$ cat config.mk
export PLATFORM = asap7
export DESIGN_NAME = mem_bus_ctrl_flat
export DESIGN_NICKNAME = d
export VERILOG_FILES = /design/src/rtl/mem_bus_ctrl_pkg.sv /design/src/rtl/mem_bus_ctrl_if.sv /design/src/rtl/mem_wait_counter.sv /design/src/rtl/mem_bus_ctrl.sv /design/src/flat_wrapper.sv
export SDC_FILE = /design/constraint.sdc
export NUM_CORES = 1
export LEC_CHECK = 0
export BUFFER_PORTS_ARGS = -buffer_cell BUFx4_ASAP7_75t_R
export CAP_MARGIN = 20
export CORE_ASPECT_RATIO = 2
export CORE_MARGIN = 1
export CORE_UTILIZATION = 40
export CORNER = BC
export CTS_CLUSTER_SIZE = 12
export DETAILED_ROUTE_END_ITERATION = 7
export GPL_ROUTABILITY_DRIVEN = 0
export PLACE_DENSITY = 0.69
export SKIP_LAST_GASP = 1
export SYNTH_ARGS = -nofsm -noshare
export SYNTH_HDL_FRONTEND = slang
export SYNTH_SLANG_ARGS = --single-unit
$ cat constraint.sdc
# times in ps, capacitances in fF
create_clock -name clk -period 150 [get_ports clk]
set_input_delay 15 -clock clk [delete_from_list [all_inputs] [get_ports clk]]
set_output_delay 15 -clock clk [all_outputs]
set_load 3 [all_outputs]
$ cat src/rtl/mem_bus_ctrl_pkg.sv
// rtl/mem_bus_ctrl_pkg.sv - shared widths, FSM encoding and helpers for the memory-port sequencer
//
// Contents:
//   MEM_ADDR_WIDTH / MEM_DATA_WIDTH : default bus widths shared by the datapath
//   state_t                         : sequencer states (IDLE = 0, ACCESS = 1, DONE = 2)
//   is_word_aligned()               : word-alignment test on the low address bits

package mem_bus_ctrl_pkg;

    localparam int MEM_ADDR_WIDTH = 32;
    localparam int MEM_DATA_WIDTH = 32;

    typedef enum logic [1:0] {
        ST_IDLE   = 2'd0,
        ST_ACCESS = 2'd1,
        ST_DONE   = 2'd2
    } state_t;

    // Only word accesses exist on this port, so any set bit in [1:0] is an alignment fault.
    function automatic logic is_word_aligned(input logic [1:0] low_bits);
        return (low_bits == 2'b00);
    endfunction

endpackage

$ cat src/rtl/mem_bus_ctrl_if.sv
// rtl/mem_bus_ctrl_if.sv - request, status and memory-port signal bundle of the sequencer
//
// Signals:
//   req_valid/req_we/req_ir_load/req_addr/req_wdata : access request from the control FSM
//   busy/done/err_align/err_timeout                 : status back to the control and cause logic
//   ir_out/mdr_out                                  : instruction and memory data registers
//   mem_req/mem_we/mem_addr/mem_wdata               : request side of the memory handshake
//   mem_ack/mem_rdata                               : response side of the memory handshake
// Modports:
//   slave  : the sequencer (mem_bus_ctrl)
//   master : the environment (control FSM plus memory)

interface mem_bus_ctrl_if
    import mem_bus_ctrl_pkg::*;
#(
    parameter int ADDRESS_BUS_WIDTH = MEM_ADDR_WIDTH,
    parameter int DATA_BUS_WIDTH    = MEM_DATA_WIDTH
);

    logic                         req_valid;
    logic                         req_we;
    logic                         req_ir_load;
    logic [ADDRESS_BUS_WIDTH-1:0] req_addr;
    logic [DATA_BUS_WIDTH-1:0]    req_wdata;

    logic                         busy;
    logic                         done;
    logic                         err_align;
    logic                         err_timeout;
    logic [DATA_BUS_WIDTH-1:0]    ir_out;
    logic [DATA_BUS_WIDTH-1:0]    mdr_out;

    logic                         mem_req;
    logic                         mem_we;
    logic [ADDRESS_BUS_WIDTH-1:0] mem_addr;
    logic [DATA_BUS_WIDTH-1:0]    mem_wdata;
    logic                         mem_ack;
    logic [DATA_BUS_WIDTH-1:0]    mem_rdata;

    modport slave (
        input  req_valid, req_we, req_ir_load, req_addr, req_wdata,
        input  mem_ack, mem_rdata,
        output busy, done, err_align, err_timeout, ir_out, mdr_out,
        output mem_req, mem_we, mem_addr, mem_wdata
    );

    modport master (
        output req_valid, req_we, req_ir_load, req_addr, req_wdata,
        output mem_ack, mem_rdata,
        input  busy, done, err_align, err_timeout, ir_out, mdr_out,
        input  mem_req, mem_we, mem_addr, mem_wdata
    );

endinterface

$ cat src/rtl/mem_wait_counter.sv
// rtl/mem_wait_counter.sv - ack wait counter with terminal count at TIMEOUT_CYCLES-1
//
// Ports:
//   clk, reset_n : clock, asynchronous active-low reset
//   clear        : restart counting from zero (has priority over enable)
//   enable       : advance by one; saturates at the terminal value
//   terminal     : high while the count equals TIMEOUT_CYCLES-1

module mem_wait_counter #(
    parameter int TIMEOUT_CYCLES = 16
) (
    input  logic clk,
    input  logic reset_n,
    input  logic clear,
    input  logic enable,
    output logic terminal
);

    localparam int CW = (TIMEOUT_CYCLES > 2) ? $clog2(TIMEOUT_CYCLES) : 1;
    localparam logic [CW-1:0] LAST = CW'(TIMEOUT_CYCLES - 1);

    logic [CW-1:0] count;

    always_ff @(posedge clk or negedge reset_n) begin
        if (!reset_n) begin
            count <= '0;
        end else if (clear) begin
            count <= '0;
        end else if (enable && (count != LAST)) begin
            count <= count + CW'(1);
        end
    end

    assign terminal = (count == LAST);

endmodule

$ cat src/rtl/mem_bus_ctrl.sv
// rtl/mem_bus_ctrl.sv - multicycle memory-port sequencer with IR/MDR capture and fault flags
//
// Ports:
//   clk     : single clock, rising edge
//   reset_n : asynchronous active-low reset; clears state and every output
//   bus     : mem_bus_ctrl_if.slave - request, status, IR/MDR and memory handshake
// Parameters:
//   ADDRESS_BUS_WIDTH, DATA_BUS_WIDTH : must match the connected interface instance
//   TIMEOUT_CYCLES                    : cycles mem_req is held without ack (>= 2)

module mem_bus_ctrl
    import mem_bus_ctrl_pkg::*;
#(
    parameter int ADDRESS_BUS_WIDTH = MEM_ADDR_WIDTH,
    parameter int DATA_BUS_WIDTH    = MEM_DATA_WIDTH,
    parameter int TIMEOUT_CYCLES    = 16
) (
    input logic           clk,
    input logic           reset_n,
    mem_bus_ctrl_if.slave bus
);

    state_t state;
    state_t state_nx;

    logic                         busy_q;
    logic                         done_q;
    logic                         mem_req_q;
    logic                         mem_we_q;
    logic                         ir_load_q;
    logic                         err_align_q;
    logic                         err_timeout_q;
    logic [ADDRESS_BUS_WIDTH-1:0] mem_addr_q;
    logic [DATA_BUS_WIDTH-1:0]    mem_wdata_q;
    logic [DATA_BUS_WIDTH-1:0]    ir_q;
    logic [DATA_BUS_WIDTH-1:0]    mdr_q;

    logic aligned;
    logic wait_terminal;

    // Decoded actions, produced by the output process and consumed by the register process.
    logic busy_d;
    logic done_d;
    logic mem_req_d;
    logic accept;
    logic reject;
    logic read_load;
    logic timeout_hit;
    logic wait_enable;

    assign aligned = is_word_aligned(bus.req_addr[1:0]);

    mem_wait_counter #(
        .TIMEOUT_CYCLES(TIMEOUT_CYCLES)
    ) u_wait_counter (
        .clk     (clk),
        .reset_n (reset_n),
        .clear   (accept),
        .enable  (wait_enable),
        .terminal(wait_terminal)
    );

    always_ff @(posedge clk or negedge reset_n) begin
        if (!reset_n) begin
            state <= ST_IDLE;
        end else begin
            state <= state_nx;
        end
    end

    always_comb begin
        state_nx = state;
        case (state)
            ST_IDLE: begin
                if (bus.req_valid) begin
                    state_nx = aligned ? ST_ACCESS : ST_DONE;
                end
            end
            ST_ACCESS: begin
                // An ack arriving on the terminal cycle still completes normally.
                if (bus.mem_ack || wait_terminal) begin
                    state_nx = ST_DONE;
                end
            end
            ST_DONE: begin
                state_nx = ST_IDLE;
            end
            default: begin
                state_nx = ST_IDLE;
            end
        endcase
    end

    // Status outputs are decoded from the next state so that, once registered,
    // they line up with the state they describe.
    always_comb begin
        busy_d      = (state_nx != ST_IDLE);
        done_d      = (state_nx == ST_DONE);
        mem_req_d   = (state_nx == ST_ACCESS);
        accept      = (state == ST_IDLE) && bus.req_valid && aligned;
        reject      = (state == ST_IDLE) && bus.req_valid && !aligned;
        read_load   = (state == ST_ACCESS) && bus.mem_ack && !mem_we_q;
        timeout_hit = (state == ST_ACCESS) && !bus.mem_ack && wait_terminal;
        wait_enable = (state == ST_ACCESS) && !bus.mem_ack;
    end

    always_ff @(posedge clk or negedge reset_n) begin
        if (!reset_n) begin
            busy_q        <= 1'b0;
            done_q        <= 1'b0;
            mem_req_q     <= 1'b0;
            mem_we_q      <= 1'b0;
            ir_load_q     <= 1'b0;
            err_align_q   <= 1'b0;
            err_timeout_q <= 1'b0;
            mem_addr_q    <= '0;
            mem_wdata_q   <= '0;
            ir_q          <= '0;
            mdr_q         <= '0;
        end else begin
            busy_q    <= busy_d;
            done_q    <= done_d;
            mem_req_q <= mem_req_d;

            if (accept) begin
                mem_addr_q    <= bus.req_addr;
                mem_wdata_q   <= bus.req_wdata;
                mem_we_q      <= bus.req_we;
                ir_load_q     <= bus.req_ir_load;
                err_align_q   <= 1'b0;
                err_timeout_q <= 1'b0;
            end

            // A misaligned request never reaches memory; address registers keep the last access.
            if (reject) begin
                err_align_q   <= 1'b1;
                err_timeout_q <= 1'b0;
            end

            if (timeout_hit) begin
                err_timeout_q <= 1'b1;
            end

            if (read_load) begin
                if (ir_load_q) begin
                    ir_q <= bus.mem_rdata;
                end else begin
                    mdr_q <= bus.mem_rdata;
                end
            end
        end
    end

    assign bus.busy        = busy_q;
    assign bus.done        = done_q;
    assign bus.err_align   = err_align_q;
    assign bus.err_timeout = err_timeout_q;
    assign bus.ir_out      = ir_q;
    assign bus.mdr_out     = mdr_q;
    assign bus.mem_req     = mem_req_q;
    assign bus.mem_we      = mem_we_q;
    assign bus.mem_addr    = mem_addr_q;
    assign bus.mem_wdata   = mem_wdata_q;

endmodule

$ cat src/flat_wrapper.sv
// flat-port wrapper written by rule: the top's interface ports become plain ports
module mem_bus_ctrl_flat import mem_bus_ctrl_pkg::*;
#(
    parameter int ADDRESS_BUS_WIDTH = MEM_ADDR_WIDTH,
    parameter int DATA_BUS_WIDTH    = MEM_DATA_WIDTH,
    parameter int TIMEOUT_CYCLES    = 16
)
  (clk, reset_n, bus_req_valid, bus_req_we, bus_req_ir_load, bus_req_addr, bus_req_wdata, bus_mem_ack, bus_mem_rdata, bus_busy, bus_done, bus_err_align, bus_err_timeout, bus_ir_out, bus_mdr_out, bus_mem_req, bus_mem_we, bus_mem_addr, bus_mem_wdata);
  mem_bus_ctrl_if #(.ADDRESS_BUS_WIDTH(ADDRESS_BUS_WIDTH), .DATA_BUS_WIDTH(DATA_BUS_WIDTH)) bus_i ();
  input logic clk;
  input logic reset_n;
  input wire logic [$bits(bus_i.req_valid)-1:0] bus_req_valid;
  input wire logic [$bits(bus_i.req_we)-1:0] bus_req_we;
  input wire logic [$bits(bus_i.req_ir_load)-1:0] bus_req_ir_load;
  input wire logic [$bits(bus_i.req_addr)-1:0] bus_req_addr;
  input wire logic [$bits(bus_i.req_wdata)-1:0] bus_req_wdata;
  input wire logic [$bits(bus_i.mem_ack)-1:0] bus_mem_ack;
  input wire logic [$bits(bus_i.mem_rdata)-1:0] bus_mem_rdata;
  output wire logic [$bits(bus_i.busy)-1:0] bus_busy;
  output wire logic [$bits(bus_i.done)-1:0] bus_done;
  output wire logic [$bits(bus_i.err_align)-1:0] bus_err_align;
  output wire logic [$bits(bus_i.err_timeout)-1:0] bus_err_timeout;
  output wire logic [$bits(bus_i.ir_out)-1:0] bus_ir_out;
  output wire logic [$bits(bus_i.mdr_out)-1:0] bus_mdr_out;
  output wire logic [$bits(bus_i.mem_req)-1:0] bus_mem_req;
  output wire logic [$bits(bus_i.mem_we)-1:0] bus_mem_we;
  output wire logic [$bits(bus_i.mem_addr)-1:0] bus_mem_addr;
  output wire logic [$bits(bus_i.mem_wdata)-1:0] bus_mem_wdata;
  assign bus_i.req_valid = bus_req_valid;
  assign bus_i.req_we = bus_req_we;
  assign bus_i.req_ir_load = bus_req_ir_load;
  assign bus_i.req_addr = bus_req_addr;
  assign bus_i.req_wdata = bus_req_wdata;
  assign bus_i.mem_ack = bus_mem_ack;
  assign bus_i.mem_rdata = bus_mem_rdata;
  assign bus_busy = bus_i.busy;
  assign bus_done = bus_i.done;
  assign bus_err_align = bus_i.err_align;
  assign bus_err_timeout = bus_i.err_timeout;
  assign bus_ir_out = bus_i.ir_out;
  assign bus_mdr_out = bus_i.mdr_out;
  assign bus_mem_req = bus_i.mem_req;
  assign bus_mem_we = bus_i.mem_we;
  assign bus_mem_addr = bus_i.mem_addr;
  assign bus_mem_wdata = bus_i.mem_wdata;
  mem_bus_ctrl #(.ADDRESS_BUS_WIDTH(ADDRESS_BUS_WIDTH), .DATA_BUS_WIDTH(DATA_BUS_WIDTH), .TIMEOUT_CYCLES(TIMEOUT_CYCLES)) u_core (.clk(clk), .reset_n(reset_n), .bus(bus_i));
endmodule
==> results.txt, run 1 <==
Run status: finished with violations
Failing checks: negative setup slack
DRT iter0 DRCs: 160
Max Cap Viol: 0
Multi-input gate area in the final layout: 29.4 um^2
I/O Pins: 236
Largest net degree at the start of global routing: 36
Ys flop type: DFFASRHQNx1
Synth area leaders: DFFASRHQNx1, OR5x1, OA21x2, INVx1, AND3x1
Synth top area share: 57.2%
Syn_area_per_cell: 0.149 um^2
Finished Cell Area: 155 um^2
Yosys reg bits: 139
Port Buffers: 235
Root Buffer: BUFx8
Diode count: 0
Placement Cell Area: 127 um^2
Arrival @ worst endpoint: 212 ps
R2R Path End: u_core.u_wait_counter.count[3]
M4 WL post-DR: 277 um
Skew-Pair Late Insertion Delay: 61 ps
Slew HR: 80.8%
Final WS setup: -20.3 ps
Period utilization: 114%
M2 WL: 846 um
Share of cells above drive strength 1: 50.2%
Overflow after GRT: 0
RSZ-0062 raised after global routing: yes
CTS Buf Count: 17
Residual DRC: 0
Register-to-register setup slack: -20 ps
Vias/cell: 6.12
Filler instances: 1064
# H-tree levels: 4
Tightest Pin Transition: 61.6 ps
Hold crit path type: input port to async pin
Placed insts: 1135
Reg clk slew, reported paths: 10 ps
Ys async rst share: 100%
Die width: 12.7 um
Routed wire per std cell: 1.99 um
Pins Over Slew Limit: 0
Total wire length: 2.75 mm
Sequential share of the synthesized area: 57.2%
Die Y: 23.5 um
Placed wire-length estimate: 1.73 mm
Full die area: 299 um^2
Max clock buf depth: 2
Initial core utilization: 40.4%
Maximum VDD drop: 26.2 mV
Worst Path Required: 192 ps
Post-layout nets: 1314
Non-Filler Instances: 1382
Register area: 52.7 um^2
Post-route ant nets: 0
Rows: 79
Final hold violation count: 0
LEAKAGE: 83.0 nW
Vias in the first global route: 7992
Max Freq: 5870 MHz
Ys Warns: 1
Post-route setup TNS: -2147 ps
Synthesized cell area: 92.1 um^2
Critical path launch point type: register
Clock Sinks: 139
Post-synth cell types: 26
Crit Path Max Fanout: 6
Area delta synth->final: 68.8%
Global-route wire length before repair: 4.13 mm
Critical path endpoint category: register
CTS tree: done
M3 wire len: 1.48 mm
R2R cell count: 6
Post-synth top cells: DFFASRHQNx1, INVx1, AND3x1, OA21x2, OR5x1
Pre-antenna DRT Iters: 4
Setup Viol. Count Final: 139
GRT Resource Usage Total: 10.9%
CP Class: register to register
Cell area power density: 47400 mW/mm^2
Core Region: 228 um^2
Fin Clk Skew: 7.02 ps
DR vias: 8455
Reg2Reg Launch Point: u_core.bus.done
Period minus WS final: 170 ps
Synth Instances: 620
Area leader, netlist: DFFASRHQNx1
## per-stage QoR
step	power, W	hold slack (ps)	setup slack [ps]	utilization (%)
6_report	0.00737	4.21	-20.3	68.2
5_1_grt	0.00758	2.50	-24.4	68.2
4_1_cts	0.00721	0.756	-19.0	66.1
3_5_place_dp	0.00507	23.3	-10.7	55.7
3_3_place_gp	0.00506	23.4	-8.80	55.7
2_1_floorplan	0.00384	-1.90	-12.0	-
## cell usage in the layout, fill, tap and decap left out, drive strengths merged
cell / instances
AND2: 3
AND3: 66
AND4: 1
AND5: 4
AO21: 66
AO32: 1
AOI211: 3
BUF: 514
DFFASRHQN: 139
INV: 147
NAND2: 3
NOR2: 1
NOR3: 1
OA21: 66
OA31: 1
OAI22: 1
OR2: 1
OR3: 1
OR4: 1
OR5: 65
TIEHI: 139
## how the worst max path moves through the flow
| stage | startpoint | endpoint | slack (ps) | depth (start not counted) |
|---|---|---|---|---|
| after floorplan | u_core.bus.done | u_core.bus.mem_wdata[22] | -12 | 7 |
| after detailed placement | u_core.bus.done | u_core.state[0] | -11 | 4 |
| after CTS | u_core.bus.done | bus_done | -19 | 4 |
| final | u_core.bus.done | u_core.u_wait_counter.count[3] | -20 | 6 |
| after global placement | u_core.bus.done | u_core.state[0] | -9 | 4 |
| after global routing | u_core.state[0] | bus_mem_req | -24 | 4 |
## per-layer routing
layer	share of wire, %	up-vias	global-route usage [%]
M1	-	3143	-
M2	31	4586	20.6
M3	54	594	23.6
M4	10	132	4.34
M5	5.3	0	4.63
M6	0	0	0
M7	0	-	0
## flip-flops by register name (all words and copies together), names as in the netlist
| signal | count |
|---|---|
| u_core.bus.mem_wdata | 32 |
| u_core.bus.ir_out | 32 |
| u_core.bus.mdr_out | 32 |
| u_core.ir_load_q | 1 |
| u_core.bus.done | 1 |
| u_core.bus.err_align | 1 |
| u_core.bus.busy | 1 |
| u_core.bus.err_timeout | 1 |
| u_core.bus.mem_we | 1 |
| u_core.u_wait_counter.count | 4 |
| u_core.state | 1 |
| u_core.bus.mem_addr | 32 |
## power breakdown
part,internal (W),switching (W)
clock network,0.00129,0.000660
registers,0.00202,0.000162
logic,0.00172,0.00151
## layout make-up
class	instances	share of cell area, %
multi-input combinational	285	18.9
clock buffer	24	4.29
tap	158	2.96
sequential	139	33.9
clock inverter	7	0.394
tie	139	3.91
timing repair buffer	490	31.6
inverter	140	4.04
## cells by family after synthesis
kind of cell | count (synthesis) | share of synthesized area, %
flip-flops | 139 | 57.2
buffers and inverters | 195 | 11.6
other | 1 | 0.0475
AND/OR/NAND/NOR | 147 | 16.3
AO/OA/AOI/OAI | 138 | 14.8
## worst max-delay path: stages, from the launching register on
cell and delay (ps):
DFFASRHQNx1 42, BUFx3 18, AND3x4 22, NAND2x2 15
BUFx6f 20, BUFx12f 16, OA21x2 15
## repair_timing
item	in CTS	in global routing
setup endpoints to repair	141	202
setup buffers	18	17
gates cloned	10	8
resized for setup	59	90
hold endpoints to repair	210	2
hold buffers	163	3
pin swaps	6	42
Note: power is estimated with default switching activity, not from simulation.
==> run 2: changes to the inputs <==
--- a/config.mk
+++ b/config.mk
@@ -9,12 +9,12 @@
 export CAP_MARGIN = 20
 export CORE_ASPECT_RATIO = 2
 export CORE_MARGIN = 1
-export CORE_UTILIZATION = 40
+export CORE_UTILIZATION = 25
 export CORNER = BC
 export CTS_CLUSTER_SIZE = 12
 export DETAILED_ROUTE_END_ITERATION = 7
 export GPL_ROUTABILITY_DRIVEN = 0
-export PLACE_DENSITY = 0.69
+export PLACE_DENSITY = 0.5
 export SKIP_LAST_GASP = 1
 export SYNTH_ARGS = -nofsm -noshare
 export SYNTH_HDL_FRONTEND = slang
==> run 2 against run 1 <==
Net effect:
- the flow still finishes with violations (negative setup slack)
- worst setup slack lost 0.32 ps
- clock-buffer cell count shrank 3
- highest routed layer unchanged
- critical endpoint is now u_core.bus.mem_wdata[21]
- clock power shrank 4%
- largest power group unchanged
==> results.txt, run 2 (synthesized netlist as in run 1, its figures left out) <==
Run status: finished with violations
Failing checks: negative setup slack
Core Region: 365 um^2
Most frequent cells in the layout: BUFx2, BUFx4, DFFASRHQNx1, TIEHIx1, INVx1
Die Y: 29.1 um
Largest net degree at the start of global routing: 36
Die width: 15.6 um
Max clock buf depth: 2
Filler instances: 1782
Worst path most repeated cell: BUFx6f
Residual DRC: 0
Internal Power: 0.00498 W
Period minus WS final: 171 ps
Vias in the first global route: 7933
LEAKAGE: 84.5 nW
Hold crit path type: input port to async pin
Period utilization: 114%
# H-tree levels: 4
Crit path cell chain: BUFx3 -> AND3x4 -> NAND2x2 -> BUFx6f -> BUFx6f -> AO21x2
Critical path launch point type: register
Slew HR: 79.1%
CTS tree: done
DR vias: 8481
DRT iter0 DRCs: 114
Port Buffers: 235
Fin Clk Skew: 4.69 ps
Slowest cell on crit path: DFFASRHQNx1
Multi-input gate area in the final layout: 29.4 um^2
Final WS setup: -20.6 ps
Critical path endpoint category: register
Max incr delay on CP: 45 ps
CP Class: register to register
Global-route wire length before repair: 4.34 mm
Pre-antenna DRT Iters: 4
Cell area power density: 46800 mW/mm^2
Top delay family on crit path: buffers and inverters
Clock Power Share: 25.3%
Root Buffer: BUFx8
Post-layout nets: 1324
Vias/cell: 5.91
Placed wire-length estimate: 1.84 mm
GRT Resource Usage Total: 7.51%
Full die area: 454 um^2
Switching Power: 0.00242 W
I/O Pins: 236
Crit Path Max Fanout: 8
Flop pwr share: 29.5%
CTS Buf Count: 17
Post-route ant nets: 0
DP Worst Slack: -7.67 ps
Clock Sinks: 139
Diode count: 0
Reg clk slew, reported paths: 12 ps
Routed wire per std cell: 1.98 um
Total Power: 0.00740 W
Area delta synth->final: 71.6%
Final hold violation count: 0
Rows: 100
Total wire length: 2.84 mm
Arrival @ worst endpoint: 214 ps
Overflow after GRT: 0
Switching part of the total: 32.7%
Pins Over Slew Limit: 0
Max Cap Viol: 0
Max Freq: 5860 MHz
Comb power frac: 45.2%
Worst Path Required: 193 ps
Share of cells above drive strength 1: 50.6%
Tightest Pin Transition: 67.0 ps
Skew-Pair Late Insertion Delay: 60 ps
Setup Viol. Count Final: 140
Register area: 52.7 um^2
Most common cell after layout, fill and taps aside: BUFx2
Initial core utilization: 25.3%
Crit path buffers/inverters: 3
Maximum VDD drop: 14.7 mV
RSZ-0062 raised after global routing: yes
## run 2: cell type report
cell class | instances | share of cell area, %
Clock buffer | 21 | 3.77
Clock inverter | 11 | 0.756
Inverter | 140 | 3.97
Multi-Input combinational cell | 285 | 18.6
Sequential cell | 139 | 33.3
Tap cell | 200 | 3.69
Tie cell | 139 | 3.85
Timing Repair Buffer | 500 | 32.0
## run 2: through the flow
| stage | TNS [ps] | instances | utilization [%] | cell area (um^2) | hold slack, ps |
|---|---|---|---|---|---|
| 2_1_floorplan | -896 | 758 | - | 99.3 | -1.90 |
| 3_3_place_gp | -334 | 1177 | 35.2 | 128 | 23.6 |
| 3_5_place_dp | -438 | 1177 | 35.2 | 128 | 23.6 |
| 4_1_cts | -2084 | 1411 | 42.4 | 155 | 0.301 |
| 5_1_grt | -2770 | 1435 | 43.4 | 158 | 2.10 |
| 6_report | -2334 | 1435 | 43.4 | 158 | 2.48 |
## run 2: per-layer routing
metal / vias up / track usage [%] / routed length [um]
M5: 0 / 1.78 / 54
M6: 0 / 0 / 0
M4: 59 / 4.79 / 351
M1: 3164 / - / -
M7: - / 0 / 0
M3: 541 / 13.3 / 1250
M2: 4717 / 17.5 / 1190
## run 2: path summary, 6_finish.rpt
| kind | from | end | slack [ps] | cells after the start |
|---|---|---|---|---|
| max reg2reg | u_core.bus.done | u_core.bus.mem_wdata[21] | -21 | 6 |
| min reg2reg | u_core.bus.mem_wdata[5] | u_core.bus.mem_wdata[5] | 47 | 2 |
| min | reset_n | u_core.bus.mem_addr[24] | 2 | 4 |
| min in group clk | bus_req_addr[24] | u_core.bus.mem_addr[24] | 5 | 5 |
| max | u_core.bus.done | u_core.bus.mem_wdata[21] | -21 | 6 |
| max in group asynchronous | reset_n | u_core.bus.ir_out[13] | 119 | 4 |
## run 2: worst min-delay path: stages
cell and delay [ps]:
BUFx2 10, BUFx2 12, BUFx4 21, BUFx3 25
## run 2: repair_timing
action / 4_1_cts / 5_1_grt
hold buffers: 165 / 0
hold endpoints to repair: 261 / 0
endpoints found under the setup margin: 167 / 211
gates resized for setup: 106 / 72
cloned: 17 / 4
setup buffers: 20 / 20
pin swaps: 67 / 14
## run 2: power by group through the flow
stage               Combinational (W)  Sequential (W)  Clock [W]
floorplan                     0.00164         0.00221          0
global placement              0.00289         0.00221          0
detailed placement            0.00288         0.00221          0
CTS                           0.00319         0.00218    0.00190
global route                  0.00348         0.00221    0.00195
finish                        0.00335         0.00218    0.00187
==> run 3: changes to the inputs <==
--- a/config.mk
+++ b/config.mk
@@ -15,6 +15,7 @@
 export DETAILED_ROUTE_END_ITERATION = 7
 export GPL_ROUTABILITY_DRIVEN = 0
 export PLACE_DENSITY = 0.5
+export RECOVER_POWER = 50
 export SKIP_LAST_GASP = 1
 export SYNTH_ARGS = -nofsm -noshare
 export SYNTH_HDL_FRONTEND = slang
==> run 3 against run 2 <==
Net effect:
- the run still ends with negative setup slack unresolved
- clock-buffer cell count did not move
- sequential cell count unchanged
- power is essentially flat
- non-clock buffer count stayed put
- wire length about the same
- register-to-register slack hardly changed
- first-iteration DRC count fell by 0.88%
- cell count unchanged
- critical endpoint is now u_core.bus.mem_addr[17]
- largest cell class unchanged
==> results.txt, run 3 (synthesized netlist as in run 1, its figures left out) <==
Max Freq: 5860 MHz
Min-Delay Path Depth: 5
CP Class: register to register
CTS Buf Count: 17
Setup Viol. Count Final: 140
Diode count: 0
Full die area: 454 um^2
Cell area power density: 46900 mW/mm^2
R2R cell count: 6
Hold Path Origin: bus_req_addr[24]
Skew-Pair Late Insertion Delay: 60 ps
Filler instances: 1786
Vias in the first global route: 7933
Share of cells above drive strength 1: 50.6%
Most frequent cells in the layout: BUFx2, BUFx4, DFFASRHQNx1, TIEHIx1, INVx1
Failing checks: negative setup slack
Core Region: 365 um^2
RSZ-0062 raised after global routing: yes
Total Power: 0.00740 W
Maximum VDD drop: 14.7 mV
Root Buffer: BUFx8
Pre-antenna DRT Iters: 3
Final WS setup: -20.8 ps
Most common cell after layout, fill and taps aside: BUFx2
I/O Pins: 236
# H-tree levels: 4
Pins Over Slew Limit: 0
Period utilization: 114%
Crit Path Max Fanout: 8
Vias/cell: 5.89
Period minus WS final: 171 ps
Global-route wire length before repair: 4.34 mm
Post-route ant nets: 0
Rows: 100
Total wire length: 2.84 mm
WHS Endpoint: u_core.bus.mem_addr[24]
Area delta synth->final: 71.4%
Die Y: 29.1 um
GRT Resource Usage Total: 7.51%
Reg clk slew, reported paths: 12 ps
Clock Sinks: 139
Placed wire-length estimate: 1.84 mm
Hold crit path type: input port to register
Critical path endpoint category: register
Register-to-register setup slack: -21 ps
Residual DRC: 0
DP Worst Slack: -7.67 ps
Arrival @ worst endpoint: 214 ps
LEAKAGE: 84.3 nW
Critical path launch point type: register
Max clock buf depth: 2
Run status: finished with violations
Slew HR: 64.0%
Worst Path Required: 193 ps
Die width: 15.6 um
CTS tree: done
DRT iter0 DRCs: 113
Post-layout nets: 1324
Overflow after GRT: 0
R2R Path End: u_core.bus.mem_addr[17]
Initial core utilization: 25.3%
Final hold violation count: 0
Max Cap Viol: 0
Routed wire per std cell: 1.98 um
Tightest Pin Transition: 115 ps
DR vias: 8457
Largest net degree at the start of global routing: 36
Fin Clk Skew: 4.69 ps
Port Buffers: 235
Reg2Reg Launch Point: u_core.bus.done
## run 3: changes by cell type in the layout (fill, tap and decap cells not counted)
cell    before  now
BUFx2      166  172
BUFx6f      36   34
BUFx3       49   46
BUFx4      154  153
## run 3: power breakdown
part	switching (W)	internal, W	total (W)	leakage [nW]
clock	0.000694	0.00117	0.00187	6.69
combinational	0.00156	0.00178	0.00334	61.8
sequential	0.000164	0.00202	0.00218	15.8
## run 3: metrics by stage
stage	setup TNS, ps	area (um^2)	hold slack, ps	cells	utilization [%]
2_1_floorplan	-896	99.3	-1.90	758	-
3_3_place_gp	-334	128	23.6	1177	35.2
3_5_place_dp	-438	128	23.6	1177	35.2
4_1_cts	-2084	155	0.301	1411	42.4
5_1_grt	-2770	158	2.83	1435	43.3
6_report	-2331	158	4.58	1435	43.3
## run 3: worst max path at each step
stage	endpoint	slack (ps)	from
after floorplan	u_core.bus.mem_wdata[22]	-12	u_core.bus.done
after global placement	u_core.bus.ir_out[25]	-6	u_core.bus.mem_we
after detailed placement	u_core.u_wait_counter.count[2]	-8	u_core.bus.done
after CTS	bus_done	-20	u_core.bus.done
after global routing	bus_done	-25	u_core.bus.done
final	u_core.bus.mem_addr[17]	-21	u_core.bus.done
## run 3: final cells by class
cell class                      instances  area (um^2)  share of cell area, %
Clock buffer                           21         5.96                   3.78
Clock inverter                         11         1.20                  0.757
Inverter                              140         6.28                   3.98
Multi-Input combinational cell        285         29.4                   18.6
Sequential cell                       139         52.7                   33.4
Tap cell                              200         5.83                   3.69
Tie cell                              139         6.08                   3.85
Timing Repair Buffer                  500         50.4                   32.0
## run 3: repair_timing
action,CTS,global route
cloned,17,4
setup buffers,20,20
pin swaps,67,14
endpoints found under the setup margin,167,211
resized for setup,106,72
hold endpoints to repair,261,0
hold buffers,165,0
## run 3: critical path, cell delays in order, from the launching register on
cell         delay, ps
DFFASRHQNx1         45
BUFx3               17
AND3x4              24
BUFx12f             17
BUFx12f             15
AND3x1              19
AO21x1              12
## run 3: metal layers
layer	routed length [um]	global-route usage, %
M4	345	4.79
M2	1190	17.5
M6	0	0
M5	54	1.78
M7	0	0
M3	1250	13.3
